## src/rtl/mips_ctrl_pkg.sv

```systemverilog
// Shared definitions for the multicycle MIPS-subset control unit:
// state encoding, opcode constants, ALUOp / mux-select encodings and the
// raw (unqualified) control word produced by the state decoder.
package mips_ctrl_pkg;

  typedef enum logic [3:0] {
    S_FETCH    = 4'd0,
    S_DECODE   = 4'd1,
    S_MEMADR   = 4'd2,
    S_MEMREAD  = 4'd3,
    S_MEMWB    = 4'd4,
    S_MEMWRITE = 4'd5,
    S_EXECUTE  = 4'd6,
    S_ALUWB    = 4'd7,
    S_BEQ      = 4'd8,
    S_ADDIEX   = 4'd9,
    S_ADDIWB   = 4'd10,
    S_JUMP     = 4'd11
  } state_t;

  localparam logic [5:0] OP_LW    = 6'b100011;
  localparam logic [5:0] OP_SW    = 6'b101011;
  localparam logic [5:0] OP_RTYPE = 6'b000000;
  localparam logic [5:0] OP_BEQ   = 6'b000100;
  localparam logic [5:0] OP_ADDI  = 6'b001000;
  localparam logic [5:0] OP_J     = 6'b000010;

  localparam logic [1:0] ALUOP_ADD   = 2'b00;
  localparam logic [1:0] ALUOP_SUB   = 2'b01;
  localparam logic [1:0] ALUOP_FUNCT = 2'b10;

  localparam logic [1:0] SRCB_REG     = 2'b00;
  localparam logic [1:0] SRCB_FOUR    = 2'b01;
  localparam logic [1:0] SRCB_IMM     = 2'b10;
  localparam logic [1:0] SRCB_IMM_SH2 = 2'b11;

  localparam logic [1:0] PCSRC_ALURES = 2'b00;
  localparam logic [1:0] PCSRC_ALUOUT = 2'b01;
  localparam logic [1:0] PCSRC_JUMP   = 2'b10;

  // Moore control word, before qualification by MemReady / Zero / reset.
  typedef struct packed {
    logic       mem_to_reg;
    logic       reg_dst;
    logic       i_or_d;
    logic       alu_src_a;
    logic [1:0] alu_src_b;
    logic [1:0] pc_src;
    logic [1:0] alu_op;
    logic       ir_write;
    logic       mem_write;
    logic       reg_write;
    logic       pc_write;
    logic       branch;
    logic       mem_req;
  } ctrl_word_t;

  function automatic logic op_supported(input logic [5:0] op);
    return (op == OP_LW) || (op == OP_SW) || (op == OP_RTYPE) ||
           (op == OP_BEQ) || (op == OP_ADDI) || (op == OP_J);
  endfunction

endpackage

```

## src/rtl/mcfsm_output_decode.sv

```systemverilog
// Purely combinational state -> control-word decode for the multicycle
// control FSM.
//   state_i : current FSM state
//   ctrl_o  : raw Moore control word (unqualified enables)
module mcfsm_output_decode
  import mips_ctrl_pkg::*;
(
  input  state_t     state_i,
  output ctrl_word_t ctrl_o
);

  always_comb begin
    ctrl_o = '0;
    ctrl_o.alu_src_b = SRCB_REG;
    ctrl_o.pc_src    = PCSRC_ALURES;
    ctrl_o.alu_op    = ALUOP_ADD;
    unique case (state_i)
      S_FETCH: begin
        ctrl_o.mem_req   = 1'b1;
        ctrl_o.alu_src_b = SRCB_FOUR;
        ctrl_o.ir_write  = 1'b1;
        ctrl_o.pc_write  = 1'b1;
      end
      S_DECODE: ctrl_o.alu_src_b = SRCB_IMM_SH2;
      S_MEMADR, S_ADDIEX: begin
        ctrl_o.alu_src_a = 1'b1;
        ctrl_o.alu_src_b = SRCB_IMM;
      end
      S_MEMREAD: begin
        ctrl_o.i_or_d  = 1'b1;
        ctrl_o.mem_req = 1'b1;
      end
      S_MEMWRITE: begin
        ctrl_o.i_or_d    = 1'b1;
        ctrl_o.mem_req   = 1'b1;
        ctrl_o.mem_write = 1'b1;
      end
      S_MEMWB: begin
        ctrl_o.reg_write  = 1'b1;
        ctrl_o.mem_to_reg = 1'b1;
      end
      S_EXECUTE: begin
        ctrl_o.alu_src_a = 1'b1;
        ctrl_o.alu_op    = ALUOP_FUNCT;
      end
      S_ALUWB: begin
        ctrl_o.reg_write = 1'b1;
        ctrl_o.reg_dst   = 1'b1;
      end
      S_ADDIWB: ctrl_o.reg_write = 1'b1;
      S_BEQ: begin
        ctrl_o.alu_src_a = 1'b1;
        ctrl_o.alu_op    = ALUOP_SUB;
        ctrl_o.pc_src    = PCSRC_ALUOUT;
        ctrl_o.branch    = 1'b1;
      end
      S_JUMP: begin
        ctrl_o.pc_src   = PCSRC_JUMP;
        ctrl_o.pc_write = 1'b1;
      end
      default: ctrl_o = '0;
    endcase
  end

endmodule

```

## src/rtl/multicycle_control_fsm.sv

```systemverilog
// Main control FSM of the multicycle MIPS-subset core.
//   clk, reset            : clock, async active-high reset (to FETCH)
//   Op, Zero, MemReady    : opcode, ALU zero flag, memory-done handshake
//   MemtoReg..PCSrc,ALUOp : datapath mux selects / ALU function class
//   IRWrite..PCEn, MemReq : write enables and memory request
//   IllegalOp             : one-cycle pulse in DECODE for unsupported Op
module multicycle_control_fsm
  import mips_ctrl_pkg::*;
(
  input  logic       clk,
  input  logic       reset,
  input  logic [5:0] Op,
  input  logic       Zero,
  input  logic       MemReady,
  output logic       MemtoReg,
  output logic       RegDst,
  output logic       IorD,
  output logic       ALUSrcA,
  output logic [1:0] ALUSrcB,
  output logic [1:0] PCSrc,
  output logic [1:0] ALUOp,
  output logic       IRWrite,
  output logic       MemWrite,
  output logic       RegWrite,
  output logic       PCEn,
  output logic       MemReq,
  output logic       IllegalOp
);

  state_t     state_q, state_d;
  ctrl_word_t ctrl;
  logic       run;
  logic       pc_write_qual;

  always_ff @(posedge clk or posedge reset) begin
    if (reset) state_q <= S_FETCH;
    else       state_q <= state_d;
  end

  always_comb begin
    state_d = state_q;
    unique case (state_q)
      S_FETCH:    if (MemReady) state_d = S_DECODE;
      S_DECODE: begin
        case (Op)
          OP_LW, OP_SW: state_d = S_MEMADR;
          OP_RTYPE:     state_d = S_EXECUTE;
          OP_BEQ:       state_d = S_BEQ;
          OP_ADDI:      state_d = S_ADDIEX;
          OP_J:         state_d = S_JUMP;
          default:      state_d = S_FETCH;
        endcase
      end
      S_MEMADR:   state_d = (Op == OP_SW) ? S_MEMWRITE : S_MEMREAD;
      S_MEMREAD:  if (MemReady) state_d = S_MEMWB;
      S_MEMWRITE: if (MemReady) state_d = S_FETCH;
      S_EXECUTE:  state_d = S_ALUWB;
      S_ADDIEX:   state_d = S_ADDIWB;
      S_MEMWB, S_ALUWB, S_ADDIWB, S_BEQ, S_JUMP: state_d = S_FETCH;
      default:    state_d = S_FETCH;
    endcase
  end

  mcfsm_output_decode u_decode (
    .state_i (state_q),
    .ctrl_o  (ctrl)
  );

  // Reset gates every side effect combinationally so a write in flight is
  // killed in the same cycle reset rises, not at the next edge.
  assign run = ~reset;

  // Only the FETCH PC increment waits for memory; the JUMP write does not.
  assign pc_write_qual = ctrl.pc_write & ((state_q != S_FETCH) | MemReady);

  assign MemtoReg  = ctrl.mem_to_reg;
  assign RegDst    = ctrl.reg_dst;
  assign IorD      = ctrl.i_or_d;
  assign ALUSrcA   = ctrl.alu_src_a;
  assign ALUSrcB   = ctrl.alu_src_b;
  assign PCSrc     = ctrl.pc_src;
  assign ALUOp     = ctrl.alu_op;
  assign IRWrite   = run & ctrl.ir_write & MemReady;
  assign MemWrite  = run & ctrl.mem_write & MemReady;
  assign RegWrite  = run & ctrl.reg_write;
  assign PCEn      = run & (pc_write_qual | (ctrl.branch & Zero));
  assign MemReq    = run & ctrl.mem_req;
  assign IllegalOp = run & (state_q == S_DECODE) & ~op_supported(Op);

endmodule

```

## config.mk

```make
export PLATFORM = asap7
export DESIGN_NAME = multicycle_control_fsm
export DESIGN_NICKNAME = d
export VERILOG_FILES = /design/src/rtl/mips_ctrl_pkg.sv /design/src/rtl/mcfsm_output_decode.sv /design/src/rtl/multicycle_control_fsm.sv
export SDC_FILE = /design/constraint.sdc
export NUM_CORES = 1
export LEC_CHECK = 0
export BUFFER_PORTS_ARGS = -buffer_cell BUFx2_ASAP7_75t_R
export CORE_MARGIN = 2
export CORE_UTILIZATION = 50
export CORNER = BC
export DETAILED_ROUTE_END_ITERATION = 6
export GPL_TIMING_DRIVEN = 0
export PLACE_DENSITY = 0.8
export SLEW_MARGIN = 0
export SYNTH_ARGS = -nofsm -noshare
export SYNTH_HDL_FRONTEND = slang
export SYNTH_SLANG_ARGS = --single-unit
```

## constraint.sdc

```tcl
# times in ps, capacitances in fF
create_clock -name clk -period 198 [get_ports clk]
set_input_delay 39.6 -clock clk [delete_from_list [all_inputs] [get_ports clk]]
set_output_delay 39.6 -clock clk [all_outputs]
set_load 1 [all_outputs]
```

# Word-level counts from Yosys, hierarchy flattened
# Cells that the tools add are included.
classes:
  muxes: 19
  n_eq_ne: 19
  n_reduce_logical: 16
  bitwise_logic: 15
op_table:
  columns: ["cell", "n"]
  rows:
  - ["$pmux 4 s7", 1]
  - ["$pmux 4 s5", 1]
  - ["$eq 4x3->1 const B", 4]
  - ["$eq 4x4->1 const B", 4]
  - ["$eq 6x6->1 const B", 2]
  - ["$mux 4", 3]
  - ["$and 1x1->1", 11]
  - ["$mux 1", 10]
  - ["$eq 4x2->1 const B", 2]
  - ["$pmux 2 s2", 2]
  - ["$reduce_or 2->1", 4]
  - ["$eq 6x2->1 const B", 1]
  - ["$eq 6x3->1 const B", 1]
  - ["$eq 6x4->1 const B", 1]
  - ["$logic_not 6->1", 1]
  - ["$ne 2x2->1 const B", 3]
  - ["$pmux 2 s3", 1]
  - ["$reduce_or 3->1", 2]
  - ["$logic_or 1x1->1", 5]
  - ["$eq 4x1->1 const B", 1]
  - ["$logic_not 4->1", 1]
  - ["$reduce_bool 4->1", 1]
  - ["$reduce_or 4->1", 1]
  - ["$mux 3", 1]
  - ["other kinds (3)", 5]
word_totals:
  reg_bits: 4
  wordCells: 70
  output_inout_bits: 16

# Depth between registers and ports, before layout
# Gate-level depths: netlist (run 1).
depth:
  ltp_word: 8
  mapped_depth: 4

# Modules after synthesis
# Synthesis (run 1) repeated with hierarchy kept, for this count alone.
hier_totals:
  cells_unflattened: 106
  area_unflattened_um2: 11.241
modules_own_cells:
  columns: ["module", "area_per_inst_um2", "cells_each", "n_inst"]
  rows:
  - ["multicycle_control_fsm", 7.684, 67, 1]
  - ["mcfsm_output_decode", 3.558, 39, 1]

# Worst setup path after synthesis (run 1)
# Ideal clock, no wire load.
synth_timing:
  kind: "register -> output"
  startpoint: "register state_q[0]"
  endpoint: "output MemReq"
  t_arrival_ps: 131.3
  stages_incl_launch_ff: 5
  t_required_ps: 158.4
  path_slack_ps: 27.1
  cell_sequence: "DFFASRHQNx1 > BUFx3 > XNOR2x2 > AND2x2 > OA211x2"
synth_between:
  elab_chain_cells: 4
  elab_cells_between_ends: 6
  cone_classes: "eq/ne: 2; mux: 1; bitwise: 1; reduce/logical: 2"
synth_lines:
  columns: ["item", "line_no", "source"]
  rows:
  - ["start, declared", "multicycle_control_fsm.sv:30", "state_t state_q, state_d;"]
  - ["start signal, assigned", "multicycle_control_fsm.sv:37", "else state_q <= state_d;"]
  - ["$eq 4x2->1 (tied with other cells)", "mcfsm_output_decode.sv:17", "unique case (state_i)"]
  - ["$reduce_or 3->1 (no line) *", null, null]
  - ["$mux 1 *", "mcfsm_output_decode.sv:17", null]
  - ["$and 1x1->1 *", "multicycle_control_fsm.sv:87", "assign MemReq = run & ctrl.mem_req;"]
  - ["end, declared", "multicycle_control_fsm.sv:26", "output logic MemReq,"]
# Mark *: on every way between the ends. The rest lies on a longest branch, timed or not.

# Worst setup path in the final report (run 1)
# Same ends and word-level chain as after synthesis.

==> impl_metrics.tcl, run 1 <==
set metrics [dict create \
    routedWlPerCell_um 1.82 \
    root_buffer "BUFx2" \
    setup_viol 5 \
    ff2ff_setup_slack_ps 20 \
    yosys_warnings 1 \
    hpwl_um 193 \
    drv_cap 0 \
    rsz0062_at_grt "true" \
    fin_setup_tns_ps -25.4 \
    antennaDiodeCount 0 \
    tightest_slew_ps 51.5 \
    leakage_uw 0.0118 \
    synth_largest_area_cell "DFFASRHQNx1" \
    grt_use_total_pct 4.63 \
    outcome "finished with violations" \
    syn_to_final_growth_pct 60.4 \
    seq_area_frac_synth_pct 16.4 \
    critPathMaxFanout 4 \
    portBuffers 25 \
    cts_num_sinks 4 \
    cp_data_required_time_ps 158 \
    grt_pass1_wl_um 411 \
    netlist.area_leader.share_pct 16.4 \
    num_rows 15 \
    grt_pass1_vias 909 \
    synth-main-ff-cell "DFFASRHQNx1" \
    period_needed_ps 206 \
    synth_cells 79 \
    ff2ff_path_depth 7 \
    clock_path_buffers 2 \
    die_area_um2 68.9 \
    ios 26 \
    p_total_uw 494 \
    synth_seq_cells 4 \
    htreeDepth 1 \
    async_flop_share_pct 100 \
    die_y_um 8.30 \
    r2r-end "state_q[1]" \
    crit_arrival_ps 167 \
    pre_cts_slack_ps 4.77 \
    yosys.cell_count.top_type "AND2x2" \
    drive_above_1_share_pct 61.2 \
    grt_max_degree 11 \
    cp-end-kind "primary output" \
    cts_buffers 3 \
    path_class "flip-flop to primary output" \
    drv_slew 0 \
    reg_top3 "state_q x4" \
    viasPerCell 6.74 \
    cts_tree "done" \
    routed_wl_um 290 \
    clock_latency_ps 26 \
    clock_skew_ps 1.40 \
    vdd_ir_drop_max_mv 10.5 \
    grt_overflow 0 \
    setup_ws_ps -8.34 \
    r2r_start "state_q[2]" \
    layout.nets 141 \
    drc 0 \
    path_cells "BUFx6f > XNOR2x2 > AND2x2 > OA211x2 > BUFx3" \
    top_register "state_q" \
    gp_congestion 0.538 \
    critPathMaxStageDelay_ps 50 \
    clk_pin_slew_ps 8 \
    max_freq_mhz 4850 \
    final_hold_viol_count 0 \
    start_util_pct 54.2 \
    ant_nets 0 \
    min_period_over_period_pct 104 \
    pwr_density_cell_nw_per_um2 33300 \
    cp_slowest_cell "DFFASRHQNx1" \
    first_pass_iters 4 \
    largest_reg_flops 4 \
    netlist_area_um2 9.24 \
    drtIter0Drc 21 \
    synth_commonest_cells "8 x AND2x2, 7 x AND3x1, 7 x AO21x1" \
    core-area_um2 17.1 \
    synth_cell_types 34 \
    critical-path-top-delay-family "flip-flops" \
    vias 1072 \
    cp-start-kind "flip-flop" \
    avgSynthCellArea_um2 0.117 \
    hold_buffers 0 \
    die_w_um 8.30 \
    hp-class "primary input to async pin" \
    relSlewSlack_pct 83.9 \
    synth.area.top_cells "DFFASRHQNx1 16%, AND2x2 7.6%, AND3x1 6.6%" \
    violations "negative setup slack" \
    critPathBufInv 2 \
]
-- how the worst max path moves through the flow --
stage                     startpoint         to  slack, ps  cells after the start
final                     state_q[0]     MemReq         -8                      5
after global routing      state_q[2]       PCEn        -13                      5
after CTS                 state_q[2]       PCEn        -10                      5
after detailed placement       Op[3]  IllegalOp          5                      6
after global placement         Op[3]  IllegalOp          5                      6
after floorplan           state_q[0]     MemReq         27                      4
-- per-layer routing --
| layer | wire length, um | share of wire [%] | global-route usage [%] |
|---|---|---|---|
| M2 | 82 | 28 | 8.10 |
| M3 | 151 | 52 | 9.97 |
| M4 | 44 | 15 | 2.34 |
| M5 | 12 | 4.1 | 2.07 |
| M6 | 0 | 0 | 0 |
| M7 | 0 | 0 | 0 |
-- power breakdown --
| part | internal [uW] | switching [uW] |
|---|---|---|
| sequential | 38.4 | 11.5 |
| clock | 19.9 | 12.9 |
| combinational | 241 | 170 |
-- worst register-to-register path: stages (launching register included) --
cell         delay [ps]
DFFASRHQNx1          51
BUFx3                23
INVx4                 8
BUFx3                14
BUFx3                12
OA21x2               17
AO221x1              21
AO32x1               18
-- logic make-up (layout without fill, tap and decap cells) --
kind of cell / after synthesis / count (layout) / synth area share [%]
AO/OA/AOI/OAI: 23 / 23 / 28.4
XOR/XNOR: 4 / 4 / 7.10
buffers and inverters: 12 / 59 / 9.62
flip-flops: 4 / 4 / 16.4
other: 1 / 4 / 0.473
AND/OR/NAND/NOR: 35 / 35 / 38.0
-- layout make-up --
class	instances	area (um^2)
tap	30	0.875
clock buffer	3	0.219
sequential	4	1.52
timing repair buffer	44	3.76
tie	4	0.175
inverter	7	0.423
buffer	5	0.831
multi-input combinational	62	7.03
fill	87	2.23
-- cell usage in the layout (no fill, tap or decap), types with 2 or more instances in the layout --
cell type and n:
AND2x2 5, OA21x2 4, OR5x1 2, XNOR2x2 2
AND2x4 3, OA211x2 2, INVx1 3, OR3x1 2
INVx2 2, AOI21x1 3, NAND2x1 2, INVx4 2
DFFASRHQNx1 4, AO32x1 2, AND3x1 7, TIEHIx1 4
OR4x1 3, AO21x1 7, AND5x1 4, BUFx3 23
BUFx6f 5, BUFx2 22
-- metrics by stage --
step	util [%]	instance area, um^2	hold WS [ps]	cells
after floorplan	-	9.37	37.1	82
after global placement	70.8	12.1	50.4	137
after detailed placement	70.8	12.1	50.7	137
after CTS	79.7	13.6	25.1	151
after global routing	86.9	14.8	24.9	159
final	86.9	14.8	25.2	159
-- repair_timing --
| action | CTS | global route |
|---|---|---|
| pin swaps | 4 | 7 |
| endpoints found under the hold margin | 0 | 0 |
| setup endpoints to repair | 10 | 11 |
| gates cloned | 0 | 0 |
| setup buffers | 11 | 8 |
| gates resized for setup | 9 | 17 |
Power figures use the tool's default switching activity.
==> run 2, diff against run 1 <==
Settings changed: CORE_UTILIZATION 50 to 45, PLACE_DENSITY 0.8 to 0.76, SETUP_SLACK_MARGIN set to 10.0.
Clock period 198 ps to 170 ps, I/O delays scaled along.
==> run 2 against run 1 <==
Against the previous run:
- the flow still finishes with violations (negative setup slack)
- cell count increased by 1.9%
- via count is 6.2% lower
- global-route usage is 0.064 points lower
- largest cell class unchanged
- largest power group unchanged
==> impl_metrics.tcl, run 2 (synthesized netlist as in run 1, its figures left out) <==
set metrics [dict create \
    drtIter0Drc 14 \
    cp-start-kind "flip-flop" \
    critPathMaxStageDelay_ps 56 \
    route.m4.wl_um 32 \
    grt_overflow 0 \
    pre_cts_slack_ps -14.7 \
    die_w_um 8.53 \
    drive_above_1_share_pct 60.8 \
    grt_pass1_wl_um 421 \
    die_y_um 8.53 \
    root_buffer "BUFx2" \
    grt_use_total_pct 4.57 \
    cp_slowest_cell "DFFASRHQNx1" \
    layout_commonest_cell "BUFx3" \
    wl_m3_um 152 \
    top_register "state_q" \
    htreeDepth 1 \
    path_cells "BUFx6f > XNOR2x2 > AND2x2 > OA211x2 > BUFx3" \
    hold_buffers 0 \
    max_freq_mhz 4770 \
    path_class "flip-flop to primary output" \
    layout.nets 142 \
    drv_slew 0 \
    rsz0062_at_grt "true" \
    first_pass_iters 2 \
    outcome "finished with violations" \
    clock_path_buffers 2 \
    final_cell_mix "27 x BUFx3, 13 x BUFx2, 12 x BUFx6f" \
    crit_arrival_ps 176 \
    gp_congestion 0.540 \
    drc 0 \
    hpwl_um 195 \
    antennaDiodeCount 0 \
    p_total_uw 604 \
    ant_nets 0 \
    cts_tree "done" \
    ff2ff_setup_slack_ps -14 \
    cts_num_sinks 4 \
    reg_top3 "state_q x4" \
    grt_max_degree 11 \
    routedWlPerCell_um 1.77 \
    min_period_over_period_pct 123 \
    syn_to_final_growth_pct 66.2 \
    vias 1006 \
    drv_cap 0 \
    die_area_um2 72.8 \
    start_util_pct 48.3 \
    drt-m2-wl_um 90 \
    cts_buffers 3 \
    core-area_um2 19.1 \
    grt_pass1_vias 931 \
    pwr_density_cell_nw_per_um2 39300 \
    setup_viol 18 \
    cp_data_required_time_ps 136 \
    clock_skew_ps 0.845 \
    critPathBufInv 2 \
    setup_ws_ps -39.5 \
    num_rows 16 \
    critical-path-top-delay-family "flip-flops" \
    period_needed_ps 210 \
    vdd_ir_drop_max_mv 14.2 \
    routed_wl_um 287 \
    viasPerCell 6.21 \
    relSlewSlack_pct 84.5 \
    cp-end-kind "primary output" \
    tightest_slew_ps 49.5 \
    clock_latency_ps 25 \
    final_hold_viol_count 0 \
    largest_reg_flops 4 \
    clk_pin_slew_ps 7 \
    violations "negative setup slack" \
    ios 26 \
    fillers 98 \
    critPathMaxFanout 5 \
    hp-class "primary input to async pin" \
    leakage_uw 0.0126 \
    portBuffers 25 \
]
## run 2: cell count changes in the layout (fill, tap and decap cells not counted), sizes merged
cell,previous run,this run
BUF,52,53
## run 2: path summary, 6_finish.rpt
kind / start / endpoint / depth (start not counted)
worst max-delay path: state_q[0] / MemReq / 5
worst min-delay path: reset / state_q[1] / 2
min in group clk: Op[4] / state_q[3] / 3
worst min register to register: state_q[1] / state_q[1] / 2
max in group asynchronous: reset / state_q[0] / 2
worst max register to register: state_q[0] / state_q[0] / 6
## run 2: per-layer routing
metal  share of wire, %  global-route usage, %
M5                  4.2                   1.18
M6                    0                      0
M4                   11                   1.57
M2                   31                   8.51
M7                    0                      0
M3                   53                   10.6
## run 2: power breakdown
part | internal, uW | leakage [uW] | total [uW] | switching (uW)
clock network | 23.2 | 0.000130 | 36.9 | 13.7
registers | 44.8 | 0.000419 | 64.4 | 19.6
logic | 308 | 0.0120 | 503 | 195
## run 2: what timing repair did
action	in CTS	in global routing
setup buffers	12	8
endpoints found under the hold margin	0	0
setup endpoints to repair	18	19
pin swaps	7	6
resized for setup	26	16
## run 2: through the flow
stage | std cells | setup TNS [ps] | util (%) | hold WS [ps] | area (um^2)
floorplan | 82 | 0 | - | 31.5 | 9.37
global placement | 139 | -68.9 | 63.4 | 45.2 | 12.1
detailed placement | 139 | -71.1 | 63.4 | 45.3 | 12.1
CTS | 154 | -357 | 74.2 | 20.0 | 14.2
global route | 162 | -487 | 80.3 | 19.7 | 15.4
finish | 162 | -408 | 80.3 | 20.2 | 15.4
## run 2: worst reg2reg max path: stages (launching register included)
cell	delay (ps)
DFFASRHQNx1	57
BUFx6f	23
BUFx3	15
BUFx6f	13
OR5x1	34
OAI22x1	11
AO22x2	18
## run 2: cell type report
type | instances | area [um^2] | share of cell area (%)
multi-input combinational | 62 | 7.09 | 46.1
timing repair buffer | 45 | 4.32 | 28.1
sequential | 4 | 1.52 | 9.87
tap | 32 | 0.933 | 6.07
buffer | 5 | 0.729 | 4.74
inverter | 7 | 0.394 | 2.56
clock buffer | 3 | 0.219 | 1.42
tie | 4 | 0.175 | 1.14
==> run 3, diff against run 2 <==
Settings changed: CORE_UTILIZATION 45 to 47, PLACE_DENSITY 0.76 to 0.77, SYNTH_HIERARCHICAL set to 1, SYNTH_MINIMUM_KEEP_SIZE set to 0.
==> run 3 against run 2 <==
Against the previous run:
- the flow still finishes with violations (negative setup slack)
- count of clock-buffer cells in the layout is the same
- critical path depth grew 4
- cell count grew 20%
- die area grew 8.6%
- hold slack lost 0.47 ps
- critical endpoint is now PCEn
- largest cell class unchanged
==> impl_metrics.tcl, run 3 <==
set metrics [dict create \
    outcome "finished with violations" \
    violations "negative setup slack" \
    synth-main-ff-cell "DFFASRHQNx1" \
    cp-end-kind "primary output" \
    netlist_area_um2 11.2 \
    vdd_ir_drop_max_mv 18.7 \
    relSlewSlack_pct 82.5 \
    setup_viol 16 \
    avgSynthCellArea_um2 0.106 \
    die_y_um 8.89 \
    hpwl_um 211 \
    final_hold_viol_count 0 \
    pre_cts_slack_ps -25.5 \
    clock_latency_ps 25 \
    route.m4.wl_um 39 \
    period_needed_ps 217 \
    critical-path-top-delay-family "buffers and inverters" \
    synth_commonest_cells "11 x OR3x1, 10 x AND3x1, 9 x INVx1" \
    clock_path_buffers 2 \
    drtIter0Drc 55 \
    start_util_pct 51.0 \
    gp_congestion 0.532 \
    ff_latch_area_um2 1.52 \
    cp_data_required_time_ps 136 \
    core-area_um2 22.1 \
    yosys_warnings 33 \
    viasPerCell 6.16 \
    ant_nets 0 \
    tightest_slew_ps 56.1 \
    multi_input_area_um2 7.71 \
    grt_use_total_pct 4.91 \
    drv_cap 0 \
    rsz0062_at_grt "true" \
    cp-start-kind "flip-flop" \
    grt_max_degree 11 \
    setup_ws_ps -46.9 \
    place_area_um2 14.7 \
    critPathMaxStageDelay_ps 41 \
    grt_pass1_wl_um 516 \
    path_class "flip-flop to primary output" \
    critPathBufInv 5 \
    synth.area.top_cells "DFFASRHQNx1 13%, OR3x1 8.6%, AND3x1 7.8%" \
    netlist.area_leader.share_pct 13.5 \
    syn_to_final_growth_pct 58.5 \
    fin_util_pct 80.8 \
    path_cells "BUFx6f > INVx6 > BUFx12f > AND3x1 > INVx1 > AOI21x1 > AO22x1 > AND2x2 > BUFx3" \
    clk_pin_slew_ps 7 \
    fin_area_um2 17.8 \
    grt_pass1_vias 1103 \
    leakage_uw 0.0141 \
    async_flop_share_pct 100 \
    antennaDiodeCount 0 \
    ios 26 \
    htreeDepth 1 \
    synth_largest_area_cell "DFFASRHQNx1" \
    synth_seq_cells 4 \
    hp-class "primary input to async pin" \
    drv_slew 0 \
    min_period_over_period_pct 128 \
    critPathMaxFanout 5 \
    root_buffer "BUFx2" \
    top_layer "M5" \
    synth_cells 106 \
    drc 0 \
    cts_buffers 3 \
    top_register "state_q" \
    reg_top3 "state_q x4" \
    pwr_density_cell_nw_per_um2 45500 \
    largest_reg_flops 4 \
    max_freq_mhz 4610 \
    seq_area_frac_synth_pct 13.5 \
    drive_above_1_share_pct 54.4 \
    portBuffers 24 \
    holdWs_ps 19.7 \
    routed_wl_um 336 \
    clock_skew_ps 0.955 \
    die_w_um 8.89 \
    first_pass_iters 3 \
    cts_tree "done" \
    routedWlPerCell_um 1.73 \
    layout_commonest_cell "BUFx3" \
    fillers 114 \
    crit_arrival_ps 183 \
    cts_num_sinks 4 \
    cp_slowest_cell "DFFASRHQNx1" \
    final_cell_mix "32 x BUFx3, 16 x BUFx2, 11 x OR3x1" \
    grt_overflow 0 \
    wl_m3_um 166 \
    drt-m2-wl_um 116 \
    die_area_um2 79.0 \
    layout.nets 172 \
    num_rows 17 \
    vias 1196 \
    synth_cell_types 34 \
    yosys.cell_count.top_type "OR3x1" \
]
==> run 3: cell count changes in the layout (fill, tap and decap cells not counted), sizes merged, moves of 3 or more <==
cell   delta
OR3      +11
BUF       +9
INV       +8
AND4      +5
AND3      +4
AND5      -4
NAND2     +4
AND2      -3
==> run 3: power by group <==
part | switching [uW] | total (uW) | internal, uW
Sequential | 6.23 | 53.0 | 46.8
Combinational | 307 | 720 | 413
Clock | 14.4 | 37.6 | 23.2
Total | 328 | 811 | 483
==> run 3: path summary, 6_finish.rpt <==
path,start,to,slack (ps),cells after the start
max,state_q[0],PCEn,-47,9
max reg2reg,state_q[0],state_q[2],9,6
min in group clk,Op[4],state_q[3],39,4
min reg2reg,state_q[3],state_q[0],69,4
min,reset,state_q[0],20,2
max in group asynchronous,reset,state_q[2],139,2
==> run 3: cell type report <==
type / count / area share (%)
Tie cell: 4 / 0.982
Multi-Input combinational cell: 75 / 43.3
Tap cell: 34 / 5.56
Sequential cell: 4 / 8.51
Timing Repair Buffer: 48 / 25.5
Buffer: 11 / 9.41
Clock buffer: 3 / 1.23
Inverter: 15 / 5.48
==> run 3: worst reg2reg max path: cells and delay by family, from the launching register on <==
kind / cells / stage delay, ps
buffers and inverters: 2 / 34
xor gates and xnor gates: 1 / 21
AOI/OAI and AO/OA: 2 / 32
and+or+nand+nor: 1 / 20
DFF: 1 / 41
==> run 3: per-layer routing <==
metal  up-vias  global-route usage, %
M3          90                   10.4
M5           0                   1.48
M4          17                   1.67
M2         626                   10.1
M6           0                      0
M1         463                      -
M7           -                      0
==> run 3: what timing repair did <==
item,in CTS,in global routing
endpoints found under the setup margin,16,17
gates resized for setup,20,10
hold buffers,0,0
pin swaps,12,10
setup buffers,23,3
==> run 3: logic make-up after synthesis <==
group	synth area share, %
buffers and inverters	18.0
other	0.389
AO/OA/AOI/OAI	15.3
XOR/XNOR	4.54
AND/OR/NAND/NOR	48.2
flip-flops	13.5
==> run 3: per-stage QoR <==
stage	TNS (ps)	power, uW	instances
2_1_floorplan	-11.8	504	109
3_3_place_gp	-75.3	584	167
3_5_place_dp	-78.5	588	167
4_1_cts	-434	779	193
5_1_grt	-533	835	194
6_report	-466	811	194
